The PDK used here is ASAP7 with modified .lib files: the timing, capacitance and power values were changed, while the .lef, .gds and wire RC files are unchanged. All results below are for the modified .lib, and differ from what the original PDK gives.

<file path="src/rtl/digit_emit_ctrl_if.sv">
// Handshake/result bundle for digit_emit_ctrl: request side and digit stream side.
interface digit_emit_ctrl_if;
  logic        start;
  logic        clear;
  logic [26:0] value;
  logic        busy;
  logic        done;
  logic        digit_valid;
  logic [3:0]  data;
  logic [3:0]  pos;
  logic [1:0]  status;

  modport master (
    output start, clear, value,
    input  busy, done, digit_valid, data, pos, status
  );

  modport slave (
    input  start, clear, value,
    output busy, done, digit_valid, data, pos, status
  );
endinterface

</file>
<file path="src/rtl/digit_emit_ctrl.sv">
// Serialises a 27-bit unsigned value into NDIG decimal digits, least significant
// first, with leading-zero blanking and an overflow error display.
module digit_emit_ctrl #(
  parameter int NDIG = 8
) (
  input  logic              clock,
  input  logic              reset,
  digit_emit_ctrl_if.slave  bus
);

  function automatic longint pow10(input int n);
    longint r;
    r = 64'sd1;
    for (int i = 0; i < n; i++) r = r * 64'sd10;
    return r;
  endfunction

  localparam logic [26:0] LIMIT    = 27'(pow10(NDIG) - 64'sd1);
  localparam logic [3:0]  LAST_IDX = 4'(NDIG - 1);
  localparam logic [3:0]  ERR_END  = 4'(NDIG);

  typedef enum logic [2:0] {
    IDLE = 3'd0,
    LOAD = 3'd1,
    EMIT = 3'd2,
    DONE = 3'd3,
    ERR  = 3'd4
  } state_t;

  state_t      state_q, state_d;
  logic [26:0] work_q,  work_d;
  logic [3:0]  idx_q,   idx_d;

  logic [26:0] work_div_s;
  logic [3:0]  work_mod_s;

  assign work_div_s = work_q / 27'd10;
  assign work_mod_s = 4'(work_q % 27'd10);

  // State, work register and digit index; reset drops everything to IDLE at once.
  always_ff @(posedge clock or posedge reset) begin
    if (reset) begin
      state_q <= IDLE;
      work_q  <= 27'd0;
      idx_q   <= 4'd0;
    end else begin
      state_q <= state_d;
      work_q  <= work_d;
      idx_q   <= idx_d;
    end
  end

  // Next-state logic and outputs decoded from the current state.
  always_comb begin
    state_d         = state_q;
    work_d          = work_q;
    idx_d           = idx_q;
    bus.busy        = 1'b0;
    bus.done        = 1'b0;
    bus.digit_valid = 1'b0;
    bus.data        = 4'd0;
    bus.pos         = 4'd0;
    bus.status      = 2'b10;

    case (state_q)
      IDLE: begin
        if (bus.start) begin
          work_d  = bus.value;
          idx_d   = 4'd0;
          state_d = LOAD;
        end else begin
          state_d = IDLE;
        end
      end
      LOAD: begin
        bus.busy   = 1'b1;
        bus.status = 2'b01;
        if (work_q > LIMIT) state_d = ERR;
        else                state_d = EMIT;
      end
      EMIT: begin
        bus.busy        = 1'b1;
        bus.status      = 2'b11;
        bus.digit_valid = 1'b1;
        bus.pos         = idx_q;
        // Index 0 always shows a numeric digit so a zero value reads "0".
        if ((idx_q != 4'd0) && (work_q == 27'd0)) bus.data = 4'hF;
        else                                      bus.data = work_mod_s;
        work_d = work_div_s;
        idx_d  = idx_q + 4'd1;
        if (idx_q == LAST_IDX) state_d = DONE;
        else                   state_d = EMIT;
      end
      DONE: begin
        bus.done = 1'b1;
        idx_d    = 4'd0;
        state_d  = IDLE;
      end
      ERR: begin
        bus.busy   = 1'b1;
        bus.status = 2'b00;
        // Show NDIG error glyphs once, then hold silently until cleared.
        if (idx_q < ERR_END) begin
          bus.digit_valid = 1'b1;
          bus.data        = 4'hE;
          bus.pos         = idx_q;
          idx_d           = idx_q + 4'd1;
        end else begin
          idx_d = idx_q;
        end
        state_d = ERR;
      end
      default: begin
        state_d = IDLE;
      end
    endcase

    // Clear wins over everything, including a start in the same cycle.
    if (bus.clear) begin
      state_d = IDLE;
      idx_d   = 4'd0;
    end else begin
      state_d = state_d;
    end
  end

endmodule

</file>
<file path="src/flat_wrapper.sv">
// flat-port wrapper written by rule: the top's interface ports become plain ports
module digit_emit_ctrl_flat 
#(
  parameter int NDIG = 8
)
  (clock, reset, bus_start, bus_clear, bus_value, bus_busy, bus_done, bus_digit_valid, bus_data, bus_pos, bus_status);
  digit_emit_ctrl_if bus_i ();
  input  logic clock;
  input  logic reset;
  input wire logic [$bits(bus_i.start)-1:0] bus_start;
  input wire logic [$bits(bus_i.clear)-1:0] bus_clear;
  input wire logic [$bits(bus_i.value)-1:0] bus_value;
  output wire logic [$bits(bus_i.busy)-1:0] bus_busy;
  output wire logic [$bits(bus_i.done)-1:0] bus_done;
  output wire logic [$bits(bus_i.digit_valid)-1:0] bus_digit_valid;
  output wire logic [$bits(bus_i.data)-1:0] bus_data;
  output wire logic [$bits(bus_i.pos)-1:0] bus_pos;
  output wire logic [$bits(bus_i.status)-1:0] bus_status;
  assign bus_i.start = bus_start;
  assign bus_i.clear = bus_clear;
  assign bus_i.value = bus_value;
  assign bus_busy = bus_i.busy;
  assign bus_done = bus_i.done;
  assign bus_digit_valid = bus_i.digit_valid;
  assign bus_data = bus_i.data;
  assign bus_pos = bus_i.pos;
  assign bus_status = bus_i.status;
  digit_emit_ctrl #(.NDIG(NDIG)) u_core (.clock(clock), .reset(reset), .bus(bus_i));
endmodule
</file>
<file path="config.mk">
export PLATFORM = asap7
export DESIGN_NAME = digit_emit_ctrl_flat
export DESIGN_NICKNAME = d
export VERILOG_FILES = /design/src/rtl/digit_emit_ctrl_if.sv /design/src/rtl/digit_emit_ctrl.sv /design/src/flat_wrapper.sv
export SDC_FILE = /design/constraint.sdc
export NUM_CORES = 1
export LEC_CHECK = 0
export BUFFER_PORTS_ARGS = -buffer_cell BUFx2_ASAP7_75t_R
export CAP_MARGIN = 30
export CORE_AREA = 1 1 13.4 18.6
export CORNER = WC
export CTS_BUF_LIST = BUFx4_ASAP7_75t_R BUFx8_ASAP7_75t_R
export DETAILED_ROUTE_END_ITERATION = 12
export DIE_AREA = 0 0 14.4 19.6
export HOLD_SLACK_MARGIN = 12.0
export PLACE_DENSITY = 0.66
export SKIP_LAST_GASP = 1
export SLEW_MARGIN = 20
export SYNTH_ARGS = -nofsm -noshare
export SYNTH_HDL_FRONTEND = slang
export SYNTH_SLANG_ARGS = --single-unit
export WC_NLDM_LIB_FILES = /design/modified/asap7sc7p5t_AO_RVT_SS_nldm_211120.lib /design/modified/asap7sc7p5t_INVBUF_RVT_SS_nldm_220122.lib /design/modified/asap7sc7p5t_OA_RVT_SS_nldm_211120.lib /design/modified/asap7sc7p5t_SIMPLE_RVT_SS_nldm_211120.lib /design/modified/asap7sc7p5t_SEQ_RVT_SS_nldm_220123.lib
</file>
<file path="constraint.sdc">
# times in ps, capacitances in fF
create_clock -name clock -period 2350 [get_ports clock]
set_clock_uncertainty 5 [all_clocks]
set_input_delay 235 -clock clock [delete_from_list [all_inputs] [get_ports clock]]
set_output_delay 235 -clock clock [all_outputs]
set_load 1 [all_outputs]
</file>
<file path="asap7_excerpts/config.mk">
# Some lines of asap7/config.mk
# A value set with ?= is a default, which the design's own settings replace.
export DONT_USE_CELLS          = *x1p*_ASAP7* *xp*_ASAP7*
export DONT_USE_CELLS          += SDF* ICG*
export IO_PLACER_H             ?= M4
export IO_PLACER_V             ?= M5
export PLACE_DENSITY ?= 0.60
export MIN_ROUTING_LAYER       ?= M2
export MIN_CLK_ROUTING_LAYER   ?= M4
export MAX_ROUTING_LAYER       ?= M7
</file>
<file path="asap7_excerpts/tech.lef">
# Some lines of asap7/lef/asap7_tech_1x_201209.lef
LAYER M2
  TYPE ROUTING ;
  DIRECTION HORIZONTAL ;
  WIDTH 0.018 ;
  PITCH 0.045 0.036 ;
END M2
LAYER M3
  TYPE ROUTING ;
  DIRECTION VERTICAL ;
  PITCH 0.036 ;
  WIDTH 0.018 ;
END M3
LAYER M4
  TYPE ROUTING ;
  DIRECTION HORIZONTAL ;
  PITCH 0.048 ;
  WIDTH 0.024 ;
END M4
LAYER M5
  TYPE ROUTING ;
  DIRECTION VERTICAL ;
  PITCH 0.048 ;
  WIDTH 0.024 ;
END M5
LAYER M6
  TYPE ROUTING ;
  DIRECTION HORIZONTAL ;
  PITCH 0.064 ;
  WIDTH 0.032 ;
END M6
LAYER M7
  TYPE ROUTING ;
  DIRECTION VERTICAL ;
  PITCH 0.064 ;
  WIDTH 0.032 ;
  TYPE ROUTING ;
  DIRECTION VERTICAL ;
END M7
# Some lines of asap7/lef/asap7sc7p5t_28_R_1x_220121a.lef
SITE asap7sc7p5t
  CLASS CORE ;
  SIZE 0.054 BY 0.270 ;
END asap7sc7p5t
</file>
<file path="asap7_excerpts/setRC.tcl">
# Some lines of asap7/setRC.tcl
# Resistance in kohm and capacitance in fF, per um of wire. Final timing uses extracted values instead.
set_layer_rc -layer M2 -resistance 4.62311E-02 -capacitance 1.84542E-01
set_layer_rc -layer M3 -resistance 3.63251E-02 -capacitance 1.53955E-01
set_layer_rc -layer M4 -resistance 2.03083E-02 -capacitance 1.89434E-01
set_layer_rc -layer M5 -resistance 1.93005E-02 -capacitance 1.71593E-01
set_layer_rc -layer M6 -resistance 1.18619E-02 -capacitance 1.76146E-01
set_layer_rc -layer M7 -resistance 1.25311E-02 -capacitance 1.47030E-01
set_wire_rc -signal -resistance 3.23151E-02 -capacitance 1.73323E-01
set_wire_rc -clock -resistance 5.13971E-02 -capacitance 1.44549E-01
</file>
<file path="asap7_excerpts/modified/cells.lib">
/* modified .lib (not the original values) */
/* Excerpt of the modified library that the flow read. It holds, for a selection of cell families,
   the type with the most instances after synthesis of run 1. Some cells of the worst setup path
   after layout of run 1 are included. Some of that path's arcs have their delay table, with only
   the index points near the path's slews and loads. Where several tables fit an arc's edges, the
   slowest sets its delay; tables that set no delay on this path are left out. Further tables are
   examples, with their first few index points only. All files have the units and conditions of the
   first. Other cells, attributes and tables are omitted. */
/* /design/modified/asap7sc7p5t_AO_RVT_SS_nldm_211120.lib (modified) */
library (asap7sc7p5t_AO_RVT_SS_nldm_211120) {
  delay_model : table_lookup;
  capacitive_load_unit (1,ff);
  leakage_power_unit : "1pW";
  time_unit : "1ps";
  voltage_unit : "1V";
  nom_voltage : 0.63;
  lu_table_template (delay_template_7x7_x1) {
    variable_1 : input_net_transition;
    variable_2 : total_output_net_capacitance;
  }
  power_lut_template (power_template_7x7_x1) {
    variable_1 : input_transition_time;
    variable_2 : total_output_net_capacitance;
  }
  cell (AO21x1_ASAP7_75t_R) {
    area : 0.08748;
    leakage_power () {
      value : 2680.56;
    }
    pin (Y) {
      direction : output;
      function : "(A1 * A2) + (B)";
      max_capacitance : 46.08;
      internal_power () {
        related_pin : "B";
        when : "(!A1 * !A2)";
        rise_power (power_template_7x7_x1) {
          index_1 ("5, 10");
          index_2 ("0.72, 1.44");
          values ( \
            "0.0809161, 0.0835705", \
            "0.0785722, 0.0813293" \
          );
        }
      }
    }
    pin (A1) {
      direction : input;
      capacitance : 0.601972;
    }
    pin (A2) {
      direction : input;
      capacitance : 0.618055;
    }
    pin (B) {
      direction : input;
      capacitance : 0.619095;
    }
  }
  cell (AO32x1_ASAP7_75t_R) {
    area : 0.11664;
    pin (Y) {
      direction : output;
      function : "(A1 * A2 * A3) + (B1 * B2)";
      max_capacitance : 46.08;
      timing () {
        related_pin : "B2";
        timing_sense : positive_unate;
        timing_type : combinational;
        when : "(A1 * A2 * !A3 * B1)";
        cell_fall (delay_template_7x7_x1) {
          index_1 ("5, 10, 20, 40");
          index_2 ("2.88, 5.76");
          values ( \
            "60.9328, 77.2401", \
            "62.5437, 78.8027", \
            "65.4345, 81.7299", \
            "72.4202, 88.8106" \
          );
        }
      }
    }
    pin (A1) {
      direction : input;
      capacitance : 0.546364;
    }
    pin (A2) {
      direction : input;
      capacitance : 0.447939;
    }
    pin (A3) {
      direction : input;
      capacitance : 0.50445;
    }
    pin (B1) {
      direction : input;
      capacitance : 0.486009;
    }
    pin (B2) {
      direction : input;
      capacitance : 0.43652;
    }
  }
}
/* /design/modified/asap7sc7p5t_INVBUF_RVT_SS_nldm_220122.lib (modified) */
library (asap7sc7p5t_INVBUF_RVT_SS_nldm_211120) {
  lu_table_template (delay_template_7x7_x1) {
    variable_1 : input_net_transition;
    variable_2 : total_output_net_capacitance;
  }
  cell (BUFx2_ASAP7_75t_R) {
    area : 0.0729;
    leakage_power () {
      value : 2847.71;
    }
    pin (Y) {
      direction : output;
      function : "A";
      max_capacitance : 92.16;
    }
    pin (A) {
      direction : input;
      capacitance : 0.491305;
    }
  }
  cell (BUFx6f_ASAP7_75t_R) {
    area : 0.1458;
    pin (Y) {
      direction : output;
      function : "A";
      max_capacitance : 184.32;
      timing () {
        related_pin : "A";
        timing_sense : positive_unate;
        timing_type : combinational;
        cell_fall (delay_template_7x7_x1) {
          index_1 ("20, 40, 80, 160");
          index_2 ("2.88, 5.76");
          values ( \
            "42.9242, 47.9668", \
            "53.1763, 58.2533", \
            "68.2728, 73.7316", \
            "88.1877, 94.219" \
          );
        }
      }
    }
    pin (A) {
      direction : input;
      capacitance : 1.08566;
    }
  }
  cell (INVx1_ASAP7_75t_R) {
    area : 0.04374;
    leakage_power () {
      value : 792.017;
    }
    pin (Y) {
      direction : output;
      function : "!A";
      max_capacitance : 46.08;
      timing () {
        related_pin : "A";
        timing_sense : negative_unate;
        timing_type : combinational;
        cell_rise (delay_template_7x7_x1) {
          index_1 ("5, 10");
          index_2 ("0.72, 1.44");
          values ( \
            "12.3207, 18.1329", \
            "14.5148, 20.3671" \
          );
        }
      }
    }
    pin (A) {
      direction : input;
      capacitance : 0.71767;
    }
  }
}
/* /design/modified/asap7sc7p5t_OA_RVT_SS_nldm_211120.lib (modified) */
library (asap7sc7p5t_OA_RVT_SS_nldm_211120) {
  lu_table_template (delay_template_7x7_x1) {
    variable_1 : input_net_transition;
    variable_2 : total_output_net_capacitance;
  }
  cell (OA21x2_ASAP7_75t_R) {
    area : 0.10206;
    leakage_power () {
      value : 5440.58;
    }
    pin (Y) {
      direction : output;
      function : "(A1 * B) + (A2 * B)";
      max_capacitance : 92.16;
      timing () {
        related_pin : "A1";
        timing_sense : positive_unate;
        timing_type : combinational;
        cell_rise (delay_template_7x7_x1) {
          index_1 ("5, 10");
          index_2 ("1.44, 2.88");
          values ( \
            "31.4052, 37.4395", \
            "32.9975, 39.0401" \
          );
        }
      }
    }
    pin (A1) {
      direction : input;
      capacitance : 0.584826;
    }
    pin (A2) {
      direction : input;
      capacitance : 0.618933;
    }
    pin (B) {
      direction : input;
      capacitance : 0.606033;
    }
  }
}
/* /design/modified/asap7sc7p5t_SIMPLE_RVT_SS_nldm_211120.lib (modified) */
library (asap7sc7p5t_SIMPLE_RVT_SS_nldm_211120) {
  lu_table_template (delay_template_7x7_x1) {
    variable_1 : input_net_transition;
    variable_2 : total_output_net_capacitance;
  }
  power_lut_template (power_template_7x7_x1) {
    variable_1 : input_transition_time;
    variable_2 : total_output_net_capacitance;
  }
  cell (AND2x2_ASAP7_75t_R) {
    area : 0.08748;
    pin (Y) {
      direction : output;
      function : "(A * B)";
      max_capacitance : 92.16;
      timing () {
        related_pin : "B";
        timing_sense : positive_unate;
        timing_type : combinational;
        cell_fall (delay_template_7x7_x1) {
          index_1 ("10, 20, 40, 80");
          index_2 ("1.44, 2.88");
          values ( \
            "41.8854, 48.4229", \
            "46.855, 53.3891", \
            "56.8646, 63.2791", \
            "72.3512, 79.3547" \
          );
        }
      }
    }
    pin (A) {
      direction : input;
      capacitance : 0.398271;
    }
    pin (B) {
      direction : input;
      capacitance : 0.436445;
    }
  }
  cell (AND3x1_ASAP7_75t_R) {
    area : 0.08748;
    leakage_power () {
      value : 1929.98;
    }
    pin (Y) {
      direction : output;
      function : "(A * B * C)";
      max_capacitance : 46.08;
      internal_power () {
        related_pin : "C";
        rise_power (power_template_7x7_x1) {
          index_1 ("5, 10, 20");
          index_2 ("0.72, 1.44, 2.88");
          values ( \
            "0.0743093, 0.0770707, 0.07991", \
            "0.0725359, 0.0752359, 0.0780724", \
            "0.0700656, 0.0725947, 0.0753703" \
          );
        }
      }
    }
    pin (A) {
      direction : input;
      capacitance : 0.488315;
    }
    pin (B) {
      direction : input;
      capacitance : 0.454908;
    }
    pin (C) {
      direction : input;
      capacitance : 0.454205;
    }
  }
  cell (MAJx2_ASAP7_75t_R) {
    area : 0.13122;
    leakage_power () {
      value : 4493.39;
    }
    pin (Y) {
      direction : output;
      function : "(A * B) + (A * C) + (B * C)";
      max_capacitance : 92.16;
      timing () {
        related_pin : "A";
        timing_sense : positive_unate;
        timing_type : combinational;
        cell_rise (delay_template_7x7_x1) {
          index_1 ("5, 10, 20");
          index_2 ("1.44, 2.88, 5.76");
          values ( \
            "60.249, 71.439, 90.817", \
            "63.1473, 74.3062, 93.7076", \
            "69.2217, 80.3561, 99.7207" \
          );
        }
      }
    }
    pin (A) {
      direction : input;
      capacitance : 0.655938;
    }
    pin (B) {
      direction : input;
      capacitance : 1.23455;
    }
    pin (C) {
      direction : input;
      capacitance : 1.04149;
    }
  }
  cell (NAND2x1_ASAP7_75t_R) {
    area : 0.08748;
    leakage_power () {
      value : 1346.27;
    }
    pin (Y) {
      direction : output;
      function : "(!A) + (!B)";
      max_capacitance : 46.08;
    }
    pin (A) {
      direction : input;
      capacitance : 1.09138;
    }
    pin (B) {
      direction : input;
      capacitance : 1.09084;
    }
  }
  cell (NAND3x1_ASAP7_75t_R) {
    area : 0.16038;
    pin (Y) {
      direction : output;
      function : "(!A) + (!B) + (!C)";
      max_capacitance : 46.08;
      timing () {
        related_pin : "A";
        timing_sense : negative_unate;
        timing_type : combinational;
        cell_rise (delay_template_7x7_x1) {
          index_1 ("40, 80");
          index_2 ("1.44, 2.88, 5.76");
          values ( \
            "36.7087, 48.0815, 70.512", \
            "49.0945, 64.2015, 87.4644" \
          );
        }
      }
    }
    pin (A) {
      direction : input;
      capacitance : 1.42225;
    }
    pin (B) {
      direction : input;
      capacitance : 1.38191;
    }
    pin (C) {
      direction : input;
      capacitance : 1.32075;
    }
  }
  cell (NOR2x1_ASAP7_75t_R) {
    area : 0.08748;
    leakage_power () {
      value : 1785.34;
    }
    pin (Y) {
      direction : output;
      function : "(!A * !B)";
      max_capacitance : 46.08;
      timing () {
        related_pin : "A";
        timing_sense : negative_unate;
        timing_type : combinational;
        cell_rise (delay_template_7x7_x1) {
          index_1 ("5, 10, 20");
          index_2 ("0.72, 1.44");
          values ( \
            "15.1997, 20.2683", \
            "16.9787, 22.0849", \
            "20.0584, 25.2028" \
          );
        }
      }
    }
    pin (A) {
      direction : input;
      capacitance : 0.799174;
    }
    pin (B) {
      direction : input;
      capacitance : 0.812306;
    }
  }
  cell (OR3x1_ASAP7_75t_R) {
    area : 0.08748;
    leakage_power () {
      value : 2439.53;
    }
    pin (Y) {
      direction : output;
      function : "(A) + (B) + (C)";
      max_capacitance : 46.08;
      timing () {
        related_pin : "A";
        timing_sense : positive_unate;
        timing_type : combinational;
        cell_rise (delay_template_7x7_x1) {
          index_1 ("10, 20, 40, 80");
          index_2 ("1.44, 2.88, 5.76");
          values ( \
            "35.9967, 49.0477, 74.7416", \
            "40.7983, 53.701, 79.4356", \
            "48.3357, 61.4761, 87.2535", \
            "58.5372, 71.7139, 97.5591" \
          );
        }
      }
    }
    pin (A) {
      direction : input;
      capacitance : 0.648031;
    }
    pin (B) {
      direction : input;
      capacitance : 0.602866;
    }
    pin (C) {
      direction : input;
      capacitance : 0.60348;
    }
  }
  cell (TIEHIx1_ASAP7_75t_R) {
    area : 0.04374;
    leakage_power () {
      value : 2.17804;
    }
    pin (H) {
      direction : output;
      function : "1";
    }
  }
  cell (XNOR2x2_ASAP7_75t_R) {
    area : 0.16038;
    leakage_power () {
      value : 6855.12;
    }
    pin (Y) {
      direction : output;
      function : "(A * B) + (!A * !B)";
      max_capacitance : 92.16;
      timing () {
        related_pin : "A";
        timing_sense : positive_unate;
        timing_type : combinational;
        when : "B";
        cell_rise (delay_template_7x7_x1) {
          index_1 ("5, 10, 20");
          index_2 ("1.44, 2.88, 5.76");
          values ( \
            "36.4153, 43.1357, 54.7475", \
            "37.9265, 44.6494, 56.2622", \
            "40.9051, 47.6156, 59.2321" \
          );
        }
      }
    }
    pin (A) {
      direction : input;
      capacitance : 0.839038;
    }
    pin (B) {
      direction : input;
      capacitance : 0.798676;
    }
  }
}
/* /design/modified/asap7sc7p5t_SEQ_RVT_SS_nldm_220123.lib (modified) */
library (asap7sc7p5t_SEQ_RVT_SS_nldm_220123) {
  lu_table_template (delay_template_7x7) {
    variable_1 : input_net_transition;
    variable_2 : total_output_net_capacitance;
  }
  power_lut_template (passive_power_template_7x1) {
    variable_1 : input_transition_time;
  }
  cell (DFFASRHQNx1_ASAP7_75t_R) {
    area : 0.37908;
    leakage_power () {
      value : 7087.77;
    }
    pin (QN) {
      direction : output;
      function : "IQN";
      max_capacitance : 46.08;
      timing () {
        related_pin : "CLK";
        timing_sense : non_unate;
        timing_type : rising_edge;
        cell_fall (delay_template_7x7) {
          index_1 ("40, 80");
          index_2 ("2.88, 5.76, 11.52");
          values ( \
            "151.251, 177.941, 220.474", \
            "165.62, 192.338, 234.876" \
          );
        }
      }
    }
    pin (CLK) {
      direction : input;
      capacitance : 0.451341;
      internal_power () {
        when : "(!D * !RESETN * !SETN * !QN)";
        rise_power (passive_power_template_7x1) {
          index_1 ("5, 10");
          values ( \
            "0.263212, 0.261263" \
          );
        }
      }
    }
    pin (D) {
      direction : input;
      capacitance : 0.548923;
    }
    pin (RESETN) {
      direction : input;
      capacitance : 0.732186;
    }
    pin (SETN) {
      direction : input;
      capacitance : 1.06747;
    }
    ff (IQN,IQNN) {
      clear : "!SETN";
      clocked_on : "CLK";
      next_state : "!D";
      preset : "!RESETN";
    }
  }
}
</file>
Results with the modified .lib:
Cells and area after synthesis of run 1, for the excerpt's cell types
Instances and area
  AO21x1: count 66, area of all instances 5.774 µm²
  AND3x1: count 63, area of all instances 5.511 µm²
  BUFx2: count 56, area of all instances 4.082 µm²
  AND2x2: count 53, area of all instances 4.636 µm²
  OA21x2: count 47, area of all instances 4.797 µm²
  NAND2x1: count 44, area of all instances 3.849 µm²
  INVx1: count 44, area of all instances 1.925 µm²
  DFFASRHQNx1: count 34, area of all instances 12.889 µm²
  NOR2x1: count 31, area of all instances 2.712 µm²
  OR3x1: count 29, area of all instances 2.537 µm²
  AO32x1: count 17, area of all instances 1.983 µm²
  XNOR2x2: count 12, area of all instances 1.925 µm²
  BUFx6f: count 10, area of all instances 1.458 µm²
  MAJx2: count 5, area of all instances 0.656 µm²
  NAND3x1: count 1, area of all instances 0.160 µm²
  TIEHIx1: count 1, area of all instances 0.044 µm²
  other types (30): count 302, area of all instances 40.255 µm²
  all cells: count 815, area of all instances 95.193 µm²

Worst setup path after layout of run 1, arc by arc
Loads are pin plus wire capacitance. Wire resistance can move a delay away from a plain table lookup.
Start of the path
  kind: flip-flop to output port
  launch clock arrival: 130.7 ps
Arc by arc
  DFFASRHQNx1: timing arc CLK->QN, edge in and out rise->fall, input wire delay 0.0 ps, slew at the input 53.1 ps, load capacitance 4.88 fF, cell delay 174.3 ps, arrival at the output 305.0 ps
  BUFx6f: timing arc A->Y, edge in and out fall->fall, input wire delay 0.3 ps, slew at the input 107.3 ps, load capacitance 5.48 fF, cell delay 79.9 ps, arrival at the output 385.2 ps
  BUFx6f: timing arc A->Y, edge in and out fall->fall, input wire delay 1.0 ps, slew at the input 31.2 ps, load capacitance 2.40 fF, cell delay 47.7 ps, arrival at the output 433.9 ps
  AND2x2: timing arc B->Y, edge in and out fall->fall, input wire delay 0.2 ps, slew at the input 17.4 ps, load capacitance 1.68 fF, cell delay 46.6 ps, arrival at the output 480.7 ps
  OR3x1: timing arc C->Y, edge in and out fall->fall, input wire delay 0.2 ps, slew at the input 25.5 ps, load capacitance 4.04 fF, cell delay 94.2 ps, arrival at the output 575.1 ps
  NAND2x1: timing arc A->Y, edge in and out fall->rise, input wire delay 0.7 ps, slew at the input 74.3 ps, load capacitance 1.70 fF, cell delay 52.0 ps, arrival at the output 627.8 ps
  BUFx6f: timing arc A->Y, edge in and out rise->rise, input wire delay 0.1 ps, slew at the input 57.0 ps, load capacitance 3.52 fF, cell delay 55.6 ps, arrival at the output 683.5 ps
  OR3x1: timing arc A->Y, edge in and out rise->rise, input wire delay 0.4 ps, slew at the input 24.3 ps, load capacitance 1.72 fF, cell delay 44.9 ps, arrival at the output 728.9 ps
  AND4x2: timing arc B->Y, edge in and out rise->rise, input wire delay 0.2 ps, slew at the input 42.9 ps, load capacitance 2.72 fF, cell delay 90.9 ps, arrival at the output 819.9 ps
  AND3x1: timing arc C->Y, edge in and out rise->rise, input wire delay 0.3 ps, slew at the input 50.0 ps, load capacitance 1.12 fF, cell delay 64.1 ps, arrival at the output 884.3 ps
  AO221x1: timing arc A2->Y, edge in and out rise->rise, input wire delay 0.1 ps, slew at the input 39.1 ps, load capacitance 1.59 fF, cell delay 56.9 ps, arrival at the output 941.3 ps
  AOI221x1: timing arc A2->Y, edge in and out rise->fall, input wire delay 0.1 ps, slew at the input 39.1 ps, load capacitance 5.87 fF, cell delay 81.6 ps, arrival at the output 1023.0 ps
  [... 8 more ...]
  AO32x1: timing arc B2->Y, edge in and out fall->fall, input wire delay 0.0 ps, slew at the input 19.8 ps, load capacitance 3.48 fF, cell delay 68.6 ps, arrival at the output 1650.4 ps
  OR3x2: timing arc C->Y, edge in and out fall->fall, input wire delay 0.3 ps, slew at the input 52.3 ps, load capacitance 3.63 fF, cell delay 100.0 ps, arrival at the output 1750.7 ps
  AND2x2: timing arc B->Y, edge in and out fall->fall, input wire delay 0.7 ps, slew at the input 49.8 ps, load capacitance 0.68 fF, cell delay 57.2 ps, arrival at the output 1808.6 ps
  OR4x1: timing arc C->Y, edge in and out fall->fall, input wire delay 0.1 ps, slew at the input 17.2 ps, load capacitance 1.97 fF, cell delay 94.8 ps, arrival at the output 1903.4 ps
  OR3x1: timing arc C->Y, edge in and out fall->fall, input wire delay 0.2 ps, slew at the input 50.1 ps, load capacitance 1.57 fF, cell delay 80.3 ps, arrival at the output 1983.8 ps
  AND4x1: timing arc D->Y, edge in and out fall->fall, input wire delay 0.2 ps, slew at the input 38.9 ps, load capacitance 0.69 fF, cell delay 48.6 ps, arrival at the output 2032.6 ps
  OR4x1: timing arc D->Y, edge in and out fall->fall, input wire delay 0.0 ps, slew at the input 23.8 ps, load capacitance 2.06 fF, cell delay 98.6 ps, arrival at the output 2131.3 ps
  NAND3x1: timing arc A->Y, edge in and out fall->rise, input wire delay 0.1 ps, slew at the input 54.1 ps, load capacitance 2.93 fF, cell delay 54.0 ps, arrival at the output 2185.4 ps
  AOI21x1: timing arc A2->Y, edge in and out rise->fall, input wire delay 0.3 ps, slew at the input 73.3 ps, load capacitance 0.69 fF, cell delay 24.8 ps, arrival at the output 2210.6 ps
  OR4x1: timing arc D->Y, edge in and out fall->fall, input wire delay 0.0 ps, slew at the input 51.3 ps, load capacitance 1.19 fF, cell delay 95.3 ps, arrival at the output 2306.0 ps
  AOI21x1: timing arc A2->Y, edge in and out fall->rise, input wire delay 0.1 ps, slew at the input 40.3 ps, load capacitance 0.72 fF, cell delay 24.5 ps, arrival at the output 2330.6 ps
  BUFx3: timing arc A->Y, edge in and out rise->rise, input wire delay 0.1 ps, slew at the input 41.7 ps, load capacitance 1.20 fF, cell delay 50.1 ps, arrival at the output 2380.7 ps
End of the path
  arrival: 2380.8 ps
  required time: 2110.0 ps
  path slack: -270.8 ps

Results with the modified .lib:
==> summary.txt, run 1 <==
run status = finished, violations left
failing checks = setup timing
cell area after layout = 120.8 um2
IO Port Bufs = 43
clock-pin transition on the worst setup and hold timing paths = 55 ps
CP max stage cell = DFFASRHQNx1
HP Class = primary input to asynchronous set/reset pin
CP endpoint kind = primary output
Max Cap Viol = 0
Clock Latency Late Sink = 132 ps
Hold Vio Cnt, Final = 0
Primary FF master, synth = DFFASRHQNx1
slowest stage delay, CP = 174 ps
Setup WS post-layout = -270.8 ps
Setup-failing EPs final = 3
first-pass GRT wire length = 4.092 mm
WL/cell = 2.184 um
CTS H-tree lvls = 2
vias = 9306
DRC = 0
Root Driver = BUFx4
largest net degree at the start of global routing = 33
GRT Residual Overflow = 0
# rows = 64
area grow syn2layout = 26.94%
share of async-settable or async-resettable flops after synthesis = 100.0%
Inserted Clock Buffers = 5
die width = 14.40 um
Initial DRT Pass Iterations = 4
DIE AREA = 282.2 um2
worst rel slew slack = 32.14%
Critical Path AT = 2381 ps
Critical Path Source Type = flop
type of the worst setup path = flop to primary output
initial core utilization = 44.55%
minimum clock period = 2621 ps
Sink Count = 34
Nets = 1071
CTS tree = done
Critical Path Fanout Max = 8
Distinct cells, synth = 46
share of cells above drive strength 1 = 46.40%
fillers = 1182
RD Place Congestion = 0.5734
clk buf depth = 2
DRT iter0 DRCs = 336
core area = 213.7 um2
final period utilization = 111.5%
CP most frequent cell = OR4x1
Slew @ Worst Pin = 217.1 ps
Routed WL = 2.553 mm
chip height = 19.60 um
Area after DPL = 113.4 um2
Post-Synthesis Cells = 815
Total GRT Usage = 10.76%
Slew Limit Fails = 0
FMAX = 381.6 MHz
ANT nets after route = 0
Vias/cell = 7.961
vias in the first global route = 8480
sequential area share after synthesis = 13.54%
synthesized cell area = 95.19 um2
#FFs+latches synth = 34
Yosys warnings = 1
dpl hpwl = 1.886 mm
unrepaired setup endpoints after global routing = true
Worst EP required = 2110 ps
Mean Syn Cell Area = 0.1168 um2
# IOs = 44
Ant. Diodes = 0
worst max-delay path, delay by kind of cell, from the launching register on:
kind                   cells  cell delay (ps)
AOI/OAI and AO/OA          6              318
and+or+nand+nor           20             1425
DFF                        1              174
buffers and inverters      5              323
state kept, by name, indices dropped and copies added (netlist names):
| register | cells |
|---|---|
| u_core.work_q | 27 |
| u_core.idx_q | 4 |
| u_core.state_q | 3 |
what timing repair did:
action	in CTS	in global routing
pin swaps	43	16
gates cloned	9	1
hold buffers	0	0
gates resized for setup	39	3
setup buffers	21	7
setup endpoints to repair	4	4
layer usage:
| metal | share of wire, % | GRT usage [%] | up-vias | wire length, um |
|---|---|---|---|---|
| M7 | 0 | 0 | - | 0 |
| M5 | 2.2 | 1.826 | 0 | 56 |
| M6 | 0 | 0 | 0 | 0 |
| M3 | 57 | 25.91 | 602 | 1467 |
| M4 | 8.4 | 1.378 | 64 | 215 |
| M2 | 32 | 21.99 | 5085 | 813 |
| M1 | - | - | 3555 | - |
path summary, 6_finish.rpt:
kind                       cells after the start                            to  slack, ps                     startpoint
max in group asynchronous                      5   u_core.idx_q[1]$_DFFE_PP0P_       1981                          reset
min                                            2  u_core.work_q[8]$_DFFE_PP0P_         96                          reset
min reg2reg                                    1   u_core.idx_q[2]$_DFFE_PP0P_        113    u_core.idx_q[2]$_DFFE_PP0P_
min in group clock                             1   u_core.idx_q[2]$_DFFE_PP0P_        113    u_core.idx_q[2]$_DFFE_PP0P_
max                                           31                   bus_data[3]       -271  u_core.work_q[24]$_DFFE_PP0P_
max reg2reg                                   33  u_core.work_q[0]$_DFFE_PP0P_          8  u_core.work_q[24]$_DFFE_PP0P_
stage by stage:
step / hold WS, ps / setup WS, ps / util [%] / cells / TNS, ps
6_report: 96.50 / -270.8 / 56.55 / 1169 / -795.6
5_1_grt: 91.37 / -328.8 / 56.55 / 1169 / -1009
4_1_cts: 96.50 / -256.6 / 55.77 / 1155 / -749.6
3_5_place_dp: 113.8 / -191.0 / 53.06 / 1117 / -551.0
3_3_place_gp: 109.7 / -181.4 / 53.06 / 1117 / -517.0
2_1_floorplan: 105.1 / -48.82 / - / 848 / -128.6
layout by cell type, fill, tap and decap left out, types with 19 or more instances in the layout:
cell type	instances
AND3x1	61
OR4x1	20
AND2x2	48
TIEHIx1	34
NOR2x1	29
BUFx6f	33
AOI21x1	23
BUFx3	182
BUFx2	41
OR3x1	28
AOI211x1	19
AO21x1	65
OA211x2	27
AO221x1	35
AND4x1	33
INVx1	43
OA21x2	47
DFFASRHQNx1	34
NAND2x1	42
synth_stat cells (2+ instances only):
cell	n	share of area, %
DFFASRHQNx1	34	14
AND2x4	4	0.61
AO211x2	7	1.7
OA211x2	27	3.3
BUFx6f	10	1.5
NOR3x1	7	1.2
AO32x1	17	2.1
XNOR2x2	12	2.0
AO22x1	18	2.5
OA31x2	10	2.3
AND2x2	53	4.9
BUFx3	12	1.1
OA21x2	47	5.0
BUFx4f	2	0.25
AOI22x1	6	0.92
OAI21x1	18	2.2
AND4x1	35	3.8
AOI21x1	23	2.8
MAJx2	5	0.69
OR2x2	10	0.92
AND5x1	9	1.1
OAI22x1	6	0.92
XOR2x2	2	0.34
AOI211x1	18	3.3
AOI221x1	9	1.9
AO21x1	66	6.1
OR5x1	6	0.74
BUFx2	56	4.3
INVx1	44	2.0
INVx2	4	0.25
OR3x1	29	2.7
OR4x1	20	2.1
AO31x2	6	1.5
NAND2x1	44	4.0
AND3x1	63	5.8
AO221x1	36	5.5
NOR2x1	31	2.8
final cells by class:
| class | instances | area [um2] | area share, % |
|---|---|---|---|
| clock inverters | 1 | 0.05832 | 0.04826 |
| clock buffers | 7 | 0.7873 | 0.6515 |
| tie cells | 34 | 1.487 | 1.231 |
| inverters | 48 | 2.172 | 1.798 |
| well taps | 128 | 3.732 | 3.089 |
| multi-input cells | 657 | 75.44 | 62.43 |
| repair buffers | 260 | 24.28 | 20.09 |
| flip-flops and latches | 34 | 12.89 | 10.67 |
kinds of logic after synthesis:
logic type                 Yosys count  synth area share (%)
adders and majority gates            5                0.6892
xor gates and xnor gates            14                 2.359
buffers and inverters              128                 9.435
AOI/OAI and AO/OA                  318                 42.76
DFF                                 34                 13.54
other                                1               0.04595
and+or+nand+nor                    315                 31.17
Power of run 1 is left out: the tool's default activity adds up to more than one toggle a clock period on the data nets, which glitch-free logic cannot reach.
==> run 2: changes to the inputs <==
--- a/config.mk
+++ b/config.mk
@@ -13,10 +13,11 @@
 export DETAILED_ROUTE_END_ITERATION = 12
 export DIE_AREA = 0 0 14.4 19.6
 export HOLD_SLACK_MARGIN = 12.0
-export PLACE_DENSITY = 0.66
+export PLACE_DENSITY = 0.71
 export SKIP_LAST_GASP = 1
 export SLEW_MARGIN = 20
 export SYNTH_ARGS = -nofsm -noshare
 export SYNTH_HDL_FRONTEND = slang
 export SYNTH_SLANG_ARGS = --single-unit
+export TNS_END_PERCENT = 5
 export WC_NLDM_LIB_FILES = /design/modified/asap7sc7p5t_AO_RVT_SS_nldm_211120.lib /design/modified/asap7sc7p5t_INVBUF_RVT_SS_nldm_220122.lib /design/modified/asap7sc7p5t_OA_RVT_SS_nldm_211120.lib /design/modified/asap7sc7p5t_SIMPLE_RVT_SS_nldm_211120.lib /design/modified/asap7sc7p5t_SEQ_RVT_SS_nldm_220123.lib
Results with the modified .lib:
==> summary.txt, run 2 (synthesis results as in run 1) <==
run status = finished, violations left
failing checks = setup timing
Setup WS post-layout = -268.5 ps (+2.377 ps)
IO Port Bufs = 43 (unchanged)
most frequent cells in the layout = BUFx3, AO21x1, AND3x1
worst hold slack = 103.2 ps (+6.712 ps)
CP most frequent cell = OR4x1
most common cell after layout, fill and taps aside = BUFx3
chip height = 19.60 um (unchanged)
r2r worst-path depth = 31 (-6.1%)
final period utilization = 111.4% (about the same)
WL/cell = 2.154 um (-1.4%)
DRT iter0 DRCs = 219 (-35%)
Max Cap Viol = 0 (unchanged)
worst setup path end = bus_data[3]
hold-fix buffers at CTS = 0 (unchanged)
ANT nets after route = 0 (unchanged)
clock-pin transition on the worst setup and hold timing paths = 62 ps (+7 ps)
minimum clock period = 2618 ps (-2.377 ps)
reg2reg end = u_core.work_q[0]$_DFFE_PP0P_
largest registers = u_core.work_q (27), u_core.idx_q (4), u_core.state_q (3)
Biggest register = u_core.work_q
unrepaired setup endpoints after global routing = true
type of the worst setup path = flop to primary output
Slew @ Worst Pin = 234.1 ps (+16.95 ps)
initial core utilization = 44.55% (unchanged)
flop2flop setup slack = 77 ps (+70 ps)
vias = 9195 (-1.2%)
Clock Latency Late Sink = 134 ps (+2 ps)
first-pass GRT wire length = 3.981 mm (-2.7%)
clk buf depth = 2 (unchanged)
fillers = 1113 (-5.8%)
Setup-failing EPs final = 3 (unchanged)
Critical Path Source Type = flop
DIE AREA = 282.2 um2 (unchanged)
Root Driver = BUFx4
Hold Vio Cnt, Final = 0 (unchanged)
DRC = 0 (unchanged)
largest net degree at the start of global routing = 34 (+3.0%)
area grow syn2layout = 26.36%
CP endpoint kind = primary output
vias in the first global route = 8337 (-1.7%)
Routed WL = 2.512 mm (-1.6%)
CTS tree = done
max reg flops = 27 (unchanged)
HP Class = primary input to asynchronous set/reset pin
# rows = 64 (unchanged)
core area = 213.7 um2 (unchanged)
Nets = 1068 (-0.28%)
share of cells above drive strength 1 = 45.66% (-0.73 points)
FF-to-FF Start = u_core.work_q[24]$_DFFE_PP0P_
CTS H-tree lvls = 2 (unchanged)
FMAX = 381.9 MHz (about the same)
die width = 14.40 um (unchanged)
Ant. Diodes = 0 (unchanged)
Critical Path AT = 2378 ps (-2 ps)
Sink Count = 34 (unchanged)
Total GRT Usage = 10.47% (-0.29 points)
post-layout util = 56.29% (-0.26 points)
# IOs = 44 (unchanged)
pre-CTS WS = -188.7 ps (+2.281 ps)
Worst EP required = 2110 ps (about the same)
Initial DRT Pass Iterations = 4 (unchanged)
CP max stage cell = DFFASRHQNx1
crit path from = u_core.work_q[24]$_DFFE_PP0P_
Vias/cell = 7.886 (-0.94%)
worst rel slew slack = 26.85% (-5.3 points)
slowest stage delay, CP = 176 ps (+2 ps)
RD Place Congestion = 0.5769 (+0.61%)
Critical Path Fanout Max = 7 (-1)
Inserted Clock Buffers = 5 (unchanged)
GRT Residual Overflow = 0 (unchanged)
dpl hpwl = 1.873 mm (-0.67%)
Slew Limit Fails = 0 (unchanged)
==> run 2: critical path: cells and delay by family, from the launching register on <==
| family | cells | cell delay (ps) |
|---|---|---|
| AO/OA/AOI/OAI | 11 | 625 |
| XOR/XNOR | 1 | 45 |
| buffers and inverters | 4 | 237 |
| flip-flops | 1 | 176 |
| AND/OR/NAND/NOR | 15 | 1156 |
==> run 2: final cells by class <==
class	count	area [um2]	area share [%]
multi-input combinational	660	75.60	62.85
timing repair buffer	254	23.66	19.67
sequential	34	12.89	10.72
tap	128	3.732	3.103
inverter	48	2.187	1.818
tie	34	1.487	1.236
clock buffer	5	0.5103	0.4242
clock inverter	3	0.2187	0.1818
==> run 2: per-layer routing <==
metal,vias to the layer above,routed length (um),global-route usage [%]
M1,3559,-,-
M2,5009,808,21.47
M3,567,1427,24.87
M4,60,217,1.392
M5,0,58,2.128
M6,0,0,0
M7,-,0,0
==> run 2: stage by stage <==
step	area [um2]	TNS [ps]	instances
floorplan	96.81	-140.0	848
global placement	114.6	-489.0	1128
detailed placement	114.6	-545.2	1128
CTS	119.1	-751.8	1158
global route	120.3	-939.1	1166
finish	120.3	-792.3	1166
==> run 2: worst min path at each step <==
stage	cells past startpoint	to
finish	2	u_core.work_q[6]$_DFFE_PP0P_
global route	2	u_core.work_q[6]$_DFFE_PP0P_
CTS	2	u_core.work_q[6]$_DFFE_PP0P_
detailed placement	1	u_core.idx_q[2]$_DFFE_PP0P_
global placement	1	u_core.idx_q[2]$_DFFE_PP0P_
floorplan	1	u_core.idx_q[2]$_DFFE_PP0P_
==> run 2: timing repair <==
| action | 4_1_cts | 5_1_grt |
|---|---|---|
| pin swaps | 28 | 12 |
| endpoints found under the setup margin | 3 | 3 |
| endpoints found under the hold margin | 0 | 0 |
| cloned | 9 | 0 |
| gates resized for setup | 27 | 9 |
| setup buffers | 13 | 3 |
Power of run 2 is left out for the same reason.
